### config.mk
export PLATFORM = ihp-sg13g2
export DESIGN_NAME = if_ctrl_flat
export DESIGN_NICKNAME = d
export VERILOG_FILES = /design/src/rtl/if_ctrl_if.sv /design/src/rtl/if_ctrl.sv /design/src/flat_wrapper.sv
export SDC_FILE = /design/constraint.sdc
export NUM_CORES = 1
export LEC_CHECK = 0
export ABC_AREA = 1
export ABC_CLOCK_PERIOD_IN_PS = 1460
export BUFFER_PORTS_ARGS = -buffer_cell sg13g2_buf_4
export CAP_MARGIN = 10
export CELL_PAD_IN_SITES_DETAIL_PLACEMENT = 1
export CELL_PAD_IN_SITES_GLOBAL_PLACEMENT = 2
export CORE_ASPECT_RATIO = 1.2
export CORE_MARGIN = 20
export CORE_UTILIZATION = 25
export CTS_CLUSTER_DIAMETER = 80
export DETAILED_ROUTE_END_ITERATION = 16
export GPL_TIMING_DRIVEN = 0
export PLACE_DENSITY_LB_ADDON = 0.3
export REMOVE_ABC_BUFFERS = 1
export SYNTH_ARGS = -nofsm -noshare
export SYNTH_HDL_FRONTEND = slang
export SYNTH_SLANG_ARGS = --single-unit
### constraint.sdc
create_clock -name clk -period 1.46 [get_ports clk]
set_input_delay 0.438 -clock clk [delete_from_list [all_inputs] [get_ports clk]]
set_output_delay 0.438 -clock clk [all_outputs]
set_load 0.005 [all_outputs]
### src/rtl/if_ctrl_if.sv
// if_ctrl_if: fetch-sequencer bus bundling the ifstage, decode and counter signals
interface if_ctrl_if #(
    parameter int CNT_W = 16
);
    logic [31:0]      instr;
    logic             br_req;
    logic [31:0]      br_immed;
    logic             halt;
    logic             ir_ready;
    logic             PC_sel;
    logic             PC_lden;
    logic [31:0]      PC_immed;
    logic [31:0]      ir;
    logic             ir_valid;
    logic [CNT_W-1:0] fetch_cnt;
    logic [CNT_W-1:0] stall_cnt;

    modport master (
        input  instr, br_req, br_immed, halt, ir_ready,
        output PC_sel, PC_lden, PC_immed, ir, ir_valid, fetch_cnt, stall_cnt
    );

    modport slave (
        output instr, br_req, br_immed, halt, ir_ready,
        input  PC_sel, PC_lden, PC_immed, ir, ir_valid, fetch_cnt, stall_cnt
    );
endinterface

### src/rtl/if_ctrl.sv
// if_ctrl: fetch sequencer driving PC load and the decode handshake; IF_CTRL_PERF_EN builds the perf counters
module if_ctrl #(
    parameter int MEM_LAT = 1,
    parameter int CNT_W   = 16
) (
    input  logic     clk,
    input  logic     reset,
    if_ctrl_if.master bus
);
    localparam logic [0:0] S_WAIT  = 1'b0;
    localparam logic [0:0] S_VALID = 1'b1;
    localparam logic [2:0] LAT     = 3'(MEM_LAT);

    logic [0:0]  state_q, state_d;
    logic [2:0]  wait_cnt_q, wait_cnt_d;
    logic [31:0] ir_q, ir_d;
    logic        vld_q, vld_d;
    logic        xfer;

    assign xfer = !reset && state_q == S_VALID && vld_q && !bus.halt && bus.ir_ready;

    // Count down the memory latency, capture the word, then hold it until decode takes it
    always_comb begin
        state_d    = state_q;
        wait_cnt_d = wait_cnt_q;
        ir_d       = ir_q;
        vld_d      = vld_q;
        if (state_q == S_WAIT) begin
            wait_cnt_d = wait_cnt_q - 3'd1;
            if (wait_cnt_q == 3'd1) begin
                ir_d    = bus.instr;
                vld_d   = 1'b1;
                state_d = S_VALID;
            end
        end else if (xfer) begin
            vld_d      = 1'b0;
            wait_cnt_d = LAT;
            state_d    = S_WAIT;
        end
    end

    // Sequencer state registers with synchronous reset
    always_ff @(posedge clk) begin
        if (reset) begin
            state_q    <= S_WAIT;
            wait_cnt_q <= LAT;
            ir_q       <= '0;
            vld_q      <= 1'b0;
        end else begin
            state_q    <= state_d;
            wait_cnt_q <= wait_cnt_d;
            ir_q       <= ir_d;
            vld_q      <= vld_d;
        end
    end

    assign bus.PC_lden  = xfer;
    assign bus.PC_sel   = xfer & bus.br_req;
    assign bus.PC_immed = xfer ? bus.br_immed : 32'd0;
    assign bus.ir       = reset ? 32'd0 : ir_q;
    assign bus.ir_valid = !reset && vld_q && !bus.halt;

`ifdef IF_CTRL_PERF_EN
    logic [CNT_W-1:0] fetch_cnt_q, fetch_cnt_d;
    logic [CNT_W-1:0] stall_cnt_q, stall_cnt_d;

    // Saturating counts of transfers and of held-but-not-taken cycles
    always_comb begin
        fetch_cnt_d = (xfer && fetch_cnt_q != '1) ? fetch_cnt_q + CNT_W'(1) : fetch_cnt_q;
        stall_cnt_d = (vld_q && !xfer && stall_cnt_q != '1) ? stall_cnt_q + CNT_W'(1) : stall_cnt_q;
    end

    // Counter registers, cleared by reset
    always_ff @(posedge clk) begin
        if (reset) begin
            fetch_cnt_q <= '0;
            stall_cnt_q <= '0;
        end else begin
            fetch_cnt_q <= fetch_cnt_d;
            stall_cnt_q <= stall_cnt_d;
        end
    end

    assign bus.fetch_cnt = reset ? {CNT_W{1'b0}} : fetch_cnt_q;
    assign bus.stall_cnt = reset ? {CNT_W{1'b0}} : stall_cnt_q;
`else
    assign bus.fetch_cnt = {CNT_W{1'b0}};
    assign bus.stall_cnt = {CNT_W{1'b0}};
`endif
endmodule

### src/flat_wrapper.sv
// flat-port wrapper written by rule: the top's interface ports become plain ports
module if_ctrl_flat 
#(
    parameter int MEM_LAT = 1,
    parameter int CNT_W   = 16
)
  (clk, reset, bus_instr, bus_br_req, bus_br_immed, bus_halt, bus_ir_ready, bus_PC_sel, bus_PC_lden, bus_PC_immed, bus_ir, bus_ir_valid, bus_fetch_cnt, bus_stall_cnt);
  if_ctrl_if #(.CNT_W(CNT_W)) bus_i ();
  input  logic clk;
  input  logic reset;
  input wire logic [$bits(bus_i.instr)-1:0] bus_instr;
  input wire logic [$bits(bus_i.br_req)-1:0] bus_br_req;
  input wire logic [$bits(bus_i.br_immed)-1:0] bus_br_immed;
  input wire logic [$bits(bus_i.halt)-1:0] bus_halt;
  input wire logic [$bits(bus_i.ir_ready)-1:0] bus_ir_ready;
  output wire logic [$bits(bus_i.PC_sel)-1:0] bus_PC_sel;
  output wire logic [$bits(bus_i.PC_lden)-1:0] bus_PC_lden;
  output wire logic [$bits(bus_i.PC_immed)-1:0] bus_PC_immed;
  output wire logic [$bits(bus_i.ir)-1:0] bus_ir;
  output wire logic [$bits(bus_i.ir_valid)-1:0] bus_ir_valid;
  output wire logic [$bits(bus_i.fetch_cnt)-1:0] bus_fetch_cnt;
  output wire logic [$bits(bus_i.stall_cnt)-1:0] bus_stall_cnt;
  assign bus_i.instr = bus_instr;
  assign bus_i.br_req = bus_br_req;
  assign bus_i.br_immed = bus_br_immed;
  assign bus_i.halt = bus_halt;
  assign bus_i.ir_ready = bus_ir_ready;
  assign bus_PC_sel = bus_i.PC_sel;
  assign bus_PC_lden = bus_i.PC_lden;
  assign bus_PC_immed = bus_i.PC_immed;
  assign bus_ir = bus_i.ir;
  assign bus_ir_valid = bus_i.ir_valid;
  assign bus_fetch_cnt = bus_i.fetch_cnt;
  assign bus_stall_cnt = bus_i.stall_cnt;
  if_ctrl #(.MEM_LAT(MEM_LAT), .CNT_W(CNT_W)) u_core (.clk(clk), .reset(reset), .bus(bus_i));
endmodule
Word level (Yosys, flattened, before mapping)
Cells that the tools add are included.
Word-level totals
  bits in registers: 37
  output and inout bits: 99
  word-level logic and storage cells: 30
Operators by class
  add/subtract/negate cells: 1
  eq/ne operators: 2
  multiplexer cells: 10
  bitwise operators: 2
  reduce and logical (&&, ||, !) cells: 11
Operator list (count)
  $mux W32: 2
  $logic_and A1 B1 Y1: 6
  $mux W1: 6
  $mux W3: 2
  $reduce_and A2 Y1: 2
  $eq A3 B1 Y1 const B: 1
  $sub A3 B1 Y3 const B: 1
  $logic_not A1 Y1: 2
  $ne A2 B2 Y1 const B: 1
  $reduce_bool A2 Y1: 1
  $and A1 B1 Y1: 1
  $not A1 Y1: 1

Longest topological paths before layout
Gate-level depths: netlist of run 1.
  word-level depth: 7
  depth in mapped cells: 7

Worst setup path after synthesis of run 1
Ideal clock, no wire load.
  path type: input-to-output
  start point: input port reset
  end point: output port bus_PC_immed[0]
  data arrival time: 0.914 ns
  required time: 1.022 ns
  slack: 0.108 ns
  stages: 6
  cells stage by stage: buf_8 > nor3_2 > nand2_2 > buf_8 > buf_16 > nor2b_2
Between the ends
  cells in the longest elaborated chain, start to end: 6
RTL lines
  from (decl): RTL line flat_wrapper.sv:10  | input logic reset;
  $logic_not A1 Y1: RTL line if_ctrl.sv:20  | assign xfer = !reset && state_q == S_VALID && vld_q && !bus.halt && bus.ir_ready;
  $logic_and A1 B1 Y1 (4 in a row): RTL line if_ctrl.sv:20
  $mux W32: RTL line if_ctrl.sv:59  | assign bus.PC_immed = xfer ? bus.br_immed : 32'd0;
  to (decl): RTL line flat_wrapper.sv:18  | output wire logic [$bits(bus_i.PC_immed)-1:0] bus_PC_immed;
No other way between the ends.

Worst setup path after layout of run 1
  start point: input port reset
  end point: output port bus_PC_immed[30]
Same word-level chain as after synthesis.

==> results by group, run 1 <==
Status
  – Outcome: finished with violations
  – Violated checks: setup timing

Floorplanning
  – Core Footprint: 0.0158 mm^2
  – Starting Density: 0.258
  – Io pins: 168
  – Die width: 157 um
  – TAP cells: 0
  – # rows: 36
  – Die ar.: approximately 0.028 mm^2
  – Die H: 180 um

Cells and area
  – Most frequent cells in the layout: buf_4 (140), inv_1 (39), dfrbpq_1 (37), tiehi (37), nor2_1 (34)
  – Register Area: 0.00181 mm^2
  – Nets: 545
  – Most common cell after layout, fill and taps aside: buf_4
  – Share of post-route cells with drive strength above 1: 0.409
  – Cell Count, Final, Fillers Out: 477
  – Area taken by multi-input logic gates: 0.00141 mm^2
  – Fillers: 1135
  – Final Cell Area: 0.00664 mm^2
  – ANT cells: 0
  – Syn-to-layout area delta: 63.0%

Synth
  – Sequential area share after synthesis: 0.445
  – Cells after synthesis: 277
  – Register bit total from synthesis: 37
  – Ys Warns: 1
  – Synth area leaders: dfrbpq_1 (44%), nor2b_2 (9.3%), o21ai_1 (7.3%), a21oi_1 (7.1%), buf_1 (6.4%)
  – Synth area leader: dfrbpq_1
  – Syn Area/Cell: around 15 um^2
  – Post-synth top area share: 0.445
  – Cell area after synthesis: ~0.0041 mm^2
  – Distinct cells, synth: 23

STA
  – Max-fanout violation count: 0
  – Hold Vio Cnt, Final: 0
  – Worst slew margin: 0.926
  – Setup tns final: -2.50 ns
  – Fin crit share: 1.06
  – Final worst setup slack: -0.0948 ns
  – Unrepaired setup endpoints after global routing: true
  – Slew @ Worst Pin: 0.186 ns
  – Fin. max-slew vios: 0
  – Setup violations, final: 34
  – Clk_skew: 0.00416 ns
  – Max Freq: between 600 and 700 MHz
  – Tmin final: between 1.5 and 2 ns

Route
  – Routed WL: 12.8 mm
  – DR pass1 iterations: 3
  – DRC Markers: 0
  – Per-cell routed wire length: roughly 27 um
  – DR WL Metal3: between 6 and 7 mm
  – DRT antenna net count: 0
  – Metal2 wire length: 6.29 mm
  – Via/cell ratio: about 4.3
  – Initial DRC Count: 51
  – Wire length on Metal4: 36 um
  – DR vias: 2070

Placement
  – Count of input and output buffers: between 100 and 150
  – GPL Wtd Cong: 0.613
  – Hpwl dp: 10.9 mm
  – Area after DPL: ~0.0061 mm^2
  – Placed Instances: roughly 460

Global route
  – Largest net degree at the start of global routing: 9
  – First-pass GRT wire length: approximately 18 mm
  – Tot GR Track Use: 0.0623
  – Via count of the first global-routing pass: 2414
  – Overflow after GRT: 0
  – Initial antenna violation count: 0

Power and ir drop
  – Max IR drop VDD: about 7000 uV
  – P_leak: 589 nW
  – Pwr Density: 588 mW/mm^2
  – Final Power: 0.00391 W

Min path
  – Min-delay worst type: reg -> reg
  – Hold Crit Depth: 2

Setup path
  – Worst path slowest cell: nor3_2
  – Worst EP arrival: ~1.1 ns
  – CP Buf/Inv Count: 5
  – Critical path cell sequence: buf_16, buf_16, nor3_2, nand2_2, buf_4, buf_8, nor2b_1, buf_4
  – Worst R2R Path Depth: 7
  – Worst path required time: between 1 and 1.5 ns
  – Critical path depth: 8
  – CP Class: in -> out
  – Element type at the critical path start: input pin
  – Top Family by Delay on Critical Path: buffers and inverters
  – Critical path endpoint category: output port
  – Slowest stage delay, CP: 0.11 ns
  – Largest fanout on the critical path: 8

CTS
  – # H-tree levels: 3
  – CTS sink count: 37
  – # hold bufs at CTS: 0
  – Clk buf depth: 2
  – CTS root buffer: buf_4
  – Clock transition at path regs: 0.04 ns
  – Total CTS buffers: 9
  – CTS tree: done
  – Clock Latency Late Sink: 0.23 ns

Run
  – Max capacitance violation total: 0
final timing paths:
| kind | from | to | slack (ns) |
|---|---|---|---|
| worst max register to register | u_core.state_q | u_core.ir_q[2] | 0.31 |
| worst min register to register | u_core.ir_q[5] | u_core.ir_q[5] | 0.29 |
| worst max-delay path | reset | bus_PC_immed[30] | -0.09 |
| worst min-delay path | u_core.ir_q[5] | u_core.ir_q[5] | 0.29 |
Yosys cell counts, drive strengths merged:
cell type and count:
nor2 34, o21ai 33, xor2 1, nand2 8
buf 51, a21oi 32, nand3 2, nand2b 1
nor3 2, inv 38, nand3b 1, nor2b 33
tielo 1, tiehi 1, nand4 2, dfrbpq 37
cell families (layout without fill, tap and decap cells):
group / Yosys count / after routing / synth area share
xor+xnor: 1 / 1 / 0.00356
flops: 37 / 37 / 0.445
other cells: 2 / 69 / 0.00356
simple gates: 83 / 83 / 0.198
compound gates: 65 / 65 / 0.145
buf+inv: 89 / 222 / 0.205
sequential cells by signal (all words and copies together), names as in the netlist:
register           cells
u_core.ir_q           32
u_core.wait_cnt_q      3
u_core.state_q         1
u_core.vld_q           1
report_power, final:
part           total (W)  internal (W)  switching [W]
clock           0.000483      0.000232       0.000251
combinational    0.00133      0.000627       0.000703
sequential       0.00210       0.00202      0.0000777
metrics by stage:
stage / setup slack (ns) / hold slack (ns) / util
finish: -0.0948 / 0.292 / 0.420
global route: -0.143 / 0.311 / 0.420
CTS: -0.0958 / 0.295 / 0.416
detailed placement: -0.459 / 0.282 / 0.387
global placement: -0.679 / 0.281 / 0.373
floorplan: -0.147 / 0.271 / -
tightest hold or removal path: cells and delay by family, from the launching register on:
family                 cells  cell delay (ns)
AOI/OAI and AO/OA          1             0.05
buffers and inverters      1             0.04
DFF                        1             0.17
layer usage:
metal,track usage,vias to the layer above,share of wire
Metal5,0,-,0
Metal4,0,0,0.0028
Metal3,0.110,2,0.50
Metal2,0.143,881,0.49
Metal1,-,1187,-
cell type report:
type                    count  share of cell area
inverters                  38              0.0317
flip-flops and latches     37               0.273
repair buffers            172               0.386
tie cells                  69              0.0754
multi-input cells         149               0.212
clock buffers               9              0.0197
clock inverters             3             0.00246
timing repair:
item                       CTS  global route
setup buffers               13             2
resized for setup           35            10
pin swaps                    2             1
setup endpoints to repair   80            51
Power figures use the tool's default switching activity.
==> run 2: changes to the inputs <==
--- a/config.mk
+++ b/config.mk
@@ -6,19 +6,20 @@
 export NUM_CORES = 1
 export LEC_CHECK = 0
 export ABC_AREA = 1
-export ABC_CLOCK_PERIOD_IN_PS = 1460
+export ABC_CLOCK_PERIOD_IN_PS = 1250
 export BUFFER_PORTS_ARGS = -buffer_cell sg13g2_buf_4
 export CAP_MARGIN = 10
 export CELL_PAD_IN_SITES_DETAIL_PLACEMENT = 1
 export CELL_PAD_IN_SITES_GLOBAL_PLACEMENT = 2
 export CORE_ASPECT_RATIO = 1.2
 export CORE_MARGIN = 20
-export CORE_UTILIZATION = 25
+export CORE_UTILIZATION = 22
 export CTS_CLUSTER_DIAMETER = 80
 export DETAILED_ROUTE_END_ITERATION = 16
 export GPL_TIMING_DRIVEN = 0
-export PLACE_DENSITY_LB_ADDON = 0.3
+export PLACE_DENSITY_LB_ADDON = 0.1
 export REMOVE_ABC_BUFFERS = 1
+export SLEW_MARGIN = 20
 export SYNTH_ARGS = -nofsm -noshare
 export SYNTH_HDL_FRONTEND = slang
 export SYNTH_SLANG_ARGS = --single-unit
==> constraint.sdc (replaced) <==
create_clock -name clk -period 1.25 [get_ports clk]
set_input_delay 0.375 -clock clk [delete_from_list [all_inputs] [get_ports clk]]
set_output_delay 0.375 -clock clk [all_outputs]
set_load 0.005 [all_outputs]
==> run 2 against run 1 <==
The flow still finishes with violations (setup timing). Sequential power is 17% higher. Worst setup slack worse by 0.077 ns. Design area is 3.4% higher. Critical path depth stayed put. Critical path type unchanged. Utilization is 3.4 points lower. Largest cell class unchanged. Non-clock buffer count is 1 lower. Die area is 10% higher. Global-route usage is 0.51 points lower. Clock skew is 0.0017 ns lower. Register-to-register slack worse by 0.12 ns.
==> results by group, run 2 (synthesis gave the netlist of run 1 again) <==
Status
  – Outcome: finished with violations
  – Violated checks: setup timing

Setup path
  – Element type at the critical path start: input pin
  – Worst path required time: 0.88 ns (-0.14 ns)
  – Reg-to-Reg End: u_core.ir_q[26]
  – Worst R2R Path Depth: 6 (-1)
  – Top Family by Delay on Critical Path: buffers and inverters
  – R2R setup slack: 0.19 ns (-0.12 ns)
  – Worst path slowest cell: buf_8
  – Critical path cell sequence: buf_16, buf_16, nor3_2, nand2_2, buf_8, buf_16, nor2b_2, buf_8
  – Slowest stage delay, CP: 0.11 ns (about the same)
  – Worst r2r src: u_core.state_q
  – CP Buf/Inv Count: 5 (unchanged)
  – Worst EP arrival: 1.05 ns (-0.07 ns)
  – Critical path endpoint category: output port
  – CP Class: in -> out
  – Largest fanout on the critical path: 8 (unchanged)
  – Most common cell on crit path: buf_16

Cells and area
  – Fillers: 1286 (+13%)
  – Most common cell after layout, fill and taps aside: buf_4
  – Share of post-route cells with drive strength above 1: 0.431 (+0.0219)
  – Biggest register: u_core.ir_q
  – Final Cell Area: 0.00687 mm^2 (+3.4%)
  – Most frequent cells in the layout: buf_4 (130), inv_1 (38), dfrbpq_1 (37), tiehi (37)
  – Cell Count, Final, Fillers Out: 476 (-0.21%)
  – Syn-to-layout area delta: 68.5%
  – ANT cells: 0 (unchanged)
  – Core Util, Final: 0.386 (-0.0343)
  – Largest register FFs: 32 (unchanged)
  – Biggest regs: u_core.ir_q x32, u_core.wait_cnt_q x3
  – Nets: 544 (-0.18%)

CTS
  – Total CTS buffers: 9 (unchanged)
  – # hold bufs at CTS: 0 (unchanged)
  – CTS sink count: 37 (unchanged)
  – CTS root buffer: buf_8
  – Clock transition at path regs: 0.03 ns (about the same)
  – CTS tree: done
  – # H-tree levels: 3 (unchanged)
  – Clk buf depth: 2 (unchanged)
  – Clock Latency Late Sink: 0.17 ns (-0.06 ns)

Power and ir drop
  – Combinational power share: 0.323 (-0.017)
  – P_leak: 703 nW (+19%)
  – Flop pwr share: 0.501 (-0.035)
  – Sw Share: 0.255 (-0.00913)
  – Sw Pwr: 0.00125 W (+21%)
  – Int Pwr: 0.00366 W (+27%)
  – Clock Power Share: 0.176 (+0.052)
  – Pwr Density: 714 mW/mm^2 (+21%)
  – Max IR drop VDD: 9860 uV (+44%)

Route
  – DRC Markers: 0 (unchanged)
  – Routed WL: 12.8 mm (+0.36%)
  – Per-cell routed wire length: 26.9 um (+0.57%)
  – Wire length on Metal4: 15 um (-58%)
  – Initial DRC Count: 51 (unchanged)
  – Via/cell ratio: 4.26 (-1.7%)
  – DR WL Metal3: 6.52 mm (+1.5%)
  – DR vias: 2030 (-1.9%)
  – Metal2 wire length: 6.26 mm (-0.46%)
  – DRT antenna net count: 0 (unchanged)
  – DR pass1 iterations: 4 (+1)

STA
  – Clk_skew: 0.00244 ns (-0.00172 ns)
  – Fin crit share: 1.14
  – Max Freq: roughly 700 MHz
  – Max-fanout violation count: 0 (unchanged)
  – Tmin final: 1.42 ns
  – Fin. max-slew vios: 0 (unchanged)
  – Hold Vio Cnt, Final: 0 (unchanged)
  – Worst slew margin: 0.915 (-0.0106)
  – Final worst setup slack: -0.171 ns (-0.0766 ns)
  – Slew @ Worst Pin: 0.212 ns (+0.0265 ns)
  – Unrepaired setup endpoints after global routing: true
  – Setup violations, final: 42 (+24%)

Placement
  – Count of input and output buffers: 135 (unchanged)
  – Hpwl dp: 10.7 mm (-1.3%)
  – Placed Instances: 456 (-0.44%)
  – GPL Wtd Cong: 0.623 (+1.6%)
  – Area after DPL: 0.00610 mm^2 (-0.24%)

Global route
  – First-pass GRT wire length: 18.9 mm (+3.1%)
  – Initial antenna violation count: 0 (unchanged)
  – Tot GR Track Use: 0.0572 (-0.00514)
  – Largest net degree at the start of global routing: 9 (unchanged)
  – Overflow after GRT: 0 (unchanged)
  – Via count of the first global-routing pass: 2386 (-1.2%)

Floorplanning
  – Core Footprint: 0.0178 mm^2 (+13%)
  – Die ar.: 0.0311 mm^2 (+10%)
  – Die H: 189 um (+5.1%)
  – Starting Density: 0.229 (-0.0287)
  – # rows: 38 (+5.6%)
  – Die width: 164 um (+4.9%)
  – TAP cells: 0 (unchanged)
  – Io pins: 168 (unchanged)

Min path
  – Hold_sp: u_core.ir_q[28]
  – Hold Crit Depth: 2 (unchanged)
  – Worst hold endpoint: u_core.ir_q[28]
  – Min-delay worst type: reg -> reg

Run
  – Max capacitance violation total: 0 (unchanged)
-- run 2: cell count changes in the layout (fill, tap and decap cells not counted), sizes merged --
cell  change
buf       -1
-- run 2: cell type report --
cell class	instances	area, um^2	share of cell area
flip-flops and latches	37	1810	0.264
inverters	38	223	0.0325
repair buffers	171	2670	0.389
multi-input cells	149	1430	0.208
tie cells	69	501	0.0729
clock inverters	3	16.3	0.00238
clock buffers	9	212	0.0309
-- run 2: stage by stage --
stage | power [W] | setup WS [ns] | hold slack (ns) | setup TNS (ns)
6_report | 0.00491 | -0.171 | 0.286 | -5.92
5_1_grt | 0.00524 | -0.233 | 0.300 | -9.06
4_1_cts | 0.00497 | -0.190 | 0.291 | -6.51
3_5_place_dp | 0.00400 | -0.770 | 0.284 | -48.69
3_3_place_gp | 0.00387 | -0.778 | 0.280 | -43.04
2_1_floorplan | 0.00318 | -0.231 | 0.271 | -6.73
-- run 2: repair_timing --
action / 4_1_cts / 5_1_grt
pin swaps: 2 / 2
endpoints found under the setup margin: 97 / 70
setup buffers: 9 / 3
resized for setup: 54 / 10
endpoints found under the hold margin: 0 / 0
-- run 2: worst max path at each step --
stage	cells after the start	from	slack [ns]	to
floorplan	3	bus_halt	-0.23	bus_PC_immed[30]
finish	8	reset	-0.17	bus_PC_immed[19]
detailed placement	9	reset	-0.77	bus_PC_immed[6]
global placement	5	reset	-0.78	bus_PC_immed[30]
CTS	8	reset	-0.19	bus_PC_immed[30]
global route	8	reset	-0.23	bus_PC_immed[19]
-- run 2: per-layer routing --
metal | up-vias | share of wire | global-route usage
Metal5 | - | 0 | 0
Metal2 | 840 | 0.49 | 0.127
Metal1 | 1184 | - | -
Metal4 | 0 | 0.0012 | 0
Metal3 | 6 | 0.51 | 0.103
-- run 2: tightest hold or removal path, stage by stage (launching register included) --
cell and delay, ns:
dfrbpq_1 0.16, inv_1 0.04, a21oi_1 0.05
-- run 2: power by group through the flow --
stage	clock network (W)	registers, W	logic (W)
5_1_grt	0.000950	0.00249	0.00181
3_3_place_gp	0	0.00247	0.00140
6_report	0.000864	0.00246	0.00159
4_1_cts	0.000906	0.00246	0.00160
2_1_floorplan	0	0.00245	0.000730
3_5_place_dp	0	0.00248	0.00153
==> run 3: changes to the inputs <==
--- a/config.mk
+++ b/config.mk
@@ -7,15 +7,15 @@
 export LEC_CHECK = 0
 export ABC_AREA = 1
 export ABC_CLOCK_PERIOD_IN_PS = 1250
-export BUFFER_PORTS_ARGS = -buffer_cell sg13g2_buf_4
 export CAP_MARGIN = 10
 export CELL_PAD_IN_SITES_DETAIL_PLACEMENT = 1
 export CELL_PAD_IN_SITES_GLOBAL_PLACEMENT = 2
-export CORE_ASPECT_RATIO = 1.2
+export CORE_ASPECT_RATIO = 0.6
 export CORE_MARGIN = 20
-export CORE_UTILIZATION = 22
+export CORE_UTILIZATION = 31
 export CTS_CLUSTER_DIAMETER = 80
 export DETAILED_ROUTE_END_ITERATION = 16
+export DONT_BUFFER_PORTS = 1
 export GPL_TIMING_DRIVEN = 0
 export PLACE_DENSITY_LB_ADDON = 0.1
 export REMOVE_ABC_BUFFERS = 1
==> run 3 against run 2 <==
Register-to-register slack worse by 0.04 ns. Sequential power hardly changed. Sequential share of layout area is 13 points higher. Non-clock buffer count is 143 lower. Clock power is 0.6% lower. The flow still finishes with violations (setup timing). Fmax is 12% higher. Final cell count is 30% lower. Combinational power is 28% lower.
==> results by group, run 3 (synthesis gave the netlist of run 1 again) <==
Status
  – Outcome: finished with violations
  – Violated checks: setup timing

STA
  – Slew @ Worst Pin: 0.189 ns (-0.0233 ns)
  – Tmin final: 1.27 ns (-0.149 ns)
  – Setup violations, final: 32 (-24%)
  – Final worst setup slack: -0.0225 ns (+0.149 ns)
  – Max Freq: 786 MHz (+12%)
  – Worst slew margin: 0.925 (+0.00930)
  – Fin. max-slew vios: 0 (unchanged)
  – Hold Vio Cnt, Final: 0 (unchanged)
  – Max-fanout violation count: 0 (unchanged)
  – Fin crit share: 1.02 (-0.119)
  – Unrepaired setup endpoints after global routing: true
  – Clk_skew: 0.00233 ns (-0.000105 ns)

Setup path
  – Critical path endpoint category: output port
  – Worst path slowest cell: nor3_2
  – Worst path required time: 0.88 ns (about the same)
  – Top Family by Delay on Critical Path: simple AND/OR/NAND/NOR gates
  – R2R setup slack: 0.15 ns (-0.04 ns)
  – Element type at the critical path start: input pin
  – Setup crit start: bus_halt
  – Worst r2r src: u_core.state_q
  – Critical path depth: 5 (-3)
  – CP Class: in -> out
  – Most common cell on crit path: buf_8
  – Slowest stage delay, CP: 0.14 ns (+0.03 ns)
  – Worst R2R Path Depth: 7 (+1)
  – Critical path cell sequence: nor3_2, nand2_2, buf_8, buf_8, nor2b_2
  – CP Buf/Inv Count: 2 (-3)
  – Largest fanout on the critical path: 8 (unchanged)
  – Worst EP arrival: 0.90 ns (-0.15 ns)
  – Reg-to-Reg End: u_core.ir_q[2]

Cells and area
  – Biggest regs: u_core.ir_q x32, u_core.wait_cnt_q x3
  – Largest register FFs: 32 (unchanged)
  – Most common cell after layout, fill and taps aside: inv_1
  – Biggest register: u_core.ir_q
  – Syn-to-layout area delta: 12.2%
  – Core Util, Final: 0.372 (-0.0140)
  – Nets: 401 (-26%)
  – ANT cells: 0 (unchanged)
  – Share of post-route cells with drive strength above 1: 0.198 (-0.232)
  – Most frequent cells in the layout: inv_1 (38), tiehi (37), dfrbpq_1 (36)
  – Fillers: 904 (-30%)

Global route
  – Initial antenna violation count: 0 (unchanged)
  – Via count of the first global-routing pass: 1888 (-21%)
  – First-pass GRT wire length: 15.0 mm (-21%)
  – Tot GR Track Use: 0.0592 (+0.00201)
  – Overflow after GRT: 0 (unchanged)
  – Largest net degree at the start of global routing: 36 (+27)

Power and ir drop
  – Pwr Density: 978 mW/mm^2 (+37%)
  – P_leak: 476 nW (-32%)
  – Sw Share: 0.262 (+0.00719)
  – Combinational power share: 0.256 (-0.067)
  – Clock Power Share: 0.192 (+0.016)
  – Max IR drop VDD: 5470 uV (-45%)
  – Int Pwr: 0.00330 W (-9.7%)
  – Final Power: 0.00447 W (-8.8%)
  – Sw Pwr: 0.00117 W (-6.3%)
  – Flop pwr share: 0.552 (+0.051)

Placement
  – Hpwl dp: 8.84 mm (-18%)
  – Count of input and output buffers: 0 (-100%)
  – GPL Wtd Cong: 0.551 (-12%)

Floorplanning
  – # rows: 22 (-42%)
  – Core Footprint: 0.0123 mm^2 (-31%)
  – Die H: 129 um (-32%)
  – Die width: 188 um (+14%)
  – TAP cells: 0 (unchanged)
  – Starting Density: 0.331 (+0.102)
  – Die ar.: 0.0242 mm^2 (-22%)
  – Io pins: 168 (unchanged)

Min path
  – Worst hold endpoint: u_core.wait_cnt_q[2]
  – Min-delay worst type: in -> reg
  – Hold_sp: reset
  – Hold Crit Depth: 1 (-1)

Route
  – Via/cell ratio: 4.85 (+14%)
  – DRT antenna net count: 0 (unchanged)
  – Per-cell routed wire length: 31.4 um (+17%)
  – DR vias: 1614 (-20%)
  – Wire length on Metal4: 38 um (+150%)
  – DR pass1 iterations: 4 (unchanged)
  – Routed WL: 10.5 mm (-18%)
  – DRC Markers: 0 (unchanged)
  – DR WL Metal3: 4.62 mm (-29%)
  – Initial DRC Count: 50 (-2.0%)
  – Metal2 wire length: 5.81 mm (-7.2%)

CTS
  – CTS root buffer: buf_8
  – # hold bufs at CTS: 0 (unchanged)
  – CTS sink count: 37 (unchanged)
  – Clock Latency Late Sink: 0.17 ns (about the same)
  – Total CTS buffers: 9 (unchanged)
  – Clk buf depth: 2 (unchanged)
  – CTS tree: done
  – Clock transition at path regs: 0.03 ns (about the same)
  – # H-tree levels: 3 (unchanged)

Run
  – Max capacitance violation total: 0 (unchanged)
-- run 3: changes by cell type in the layout (fill, tap and decap cells not counted) --
cell / before / now
nor2_1: 32 / 34
buf_2: 5 / 9
buf_16: 7 / 2
buf_8: 22 / 14
buf_1: 16 / 11
nor2_2: 2 / 0
dfrbpq_1: 37 / 36
buf_4: 130 / 1
dfrbpq_2: 0 / 1
-- run 3: metal layers --
metal   GRT usage  vias to the layer above  share of wire
Metal5          0                        -              0
Metal4          0                        0         0.0036
Metal3     0.0916                        4           0.44
Metal2      0.154                      709           0.55
Metal1          -                      901              -
-- run 3: worst max path at each step --
stage	slack, ns	endpoint
floorplan	-0.23	bus_PC_immed[30]
global placement	-0.47	bus_PC_immed[31]
detailed placement	-0.26	u_core.vld_q
CTS	-0.08	bus_PC_immed[24]
global route	-0.1	bus_PC_immed[11]
finish	-0.02	bus_PC_immed[22]
-- run 3: cell type report --
| cell class | count | area, um^2 | area share |
|---|---|---|---|
| Clock inverter | 3 | 16.3 | 0.00357 |
| Timing Repair Buffer | 28 | 385 | 0.0841 |
| Multi-Input combinational cell | 149 | 1420 | 0.311 |
| Clock buffer | 9 | 212 | 0.0464 |
| Inverter | 38 | 223 | 0.0488 |
| Tie cell | 69 | 501 | 0.109 |
| Sequential cell | 37 | 1810 | 0.397 |
-- run 3: power groups by stage --
stage / clock [W] / sequential, W / combinational, W
after global routing: 0.000930 / 0.00250 / 0.00134
after detailed placement: 0 / 0.00248 / 0.00112
after global placement: 0 / 0.00246 / 0.000988
final: 0.000859 / 0.00247 / 0.00115
after CTS: 0.000889 / 0.00247 / 0.00116
after floorplan: 0 / 0.00245 / 0.000730
-- run 3: repair_timing --
action	in CTS	in global routing
setup buffers	6	0
setup endpoints to repair	47	61
pin swaps	2	2
gates resized for setup	32	8
-- run 3: per-stage QoR --
stage	hold slack (ns)	worst slack (ns)	std cells	area, um^2	TNS (ns)
4_1_cts	0.294	-0.0848	335	4560	-2.64
5_1_grt	0.300	-0.0952	333	4570	-2.88
2_1_floorplan	0.271	-0.231	293	3940	-6.73
6_report	0.288	-0.0225	333	4570	-0.403
3_3_place_gp	0.282	-0.470	293	3940	-22.83
3_5_place_dp	0.285	-0.256	317	4110	-8.59
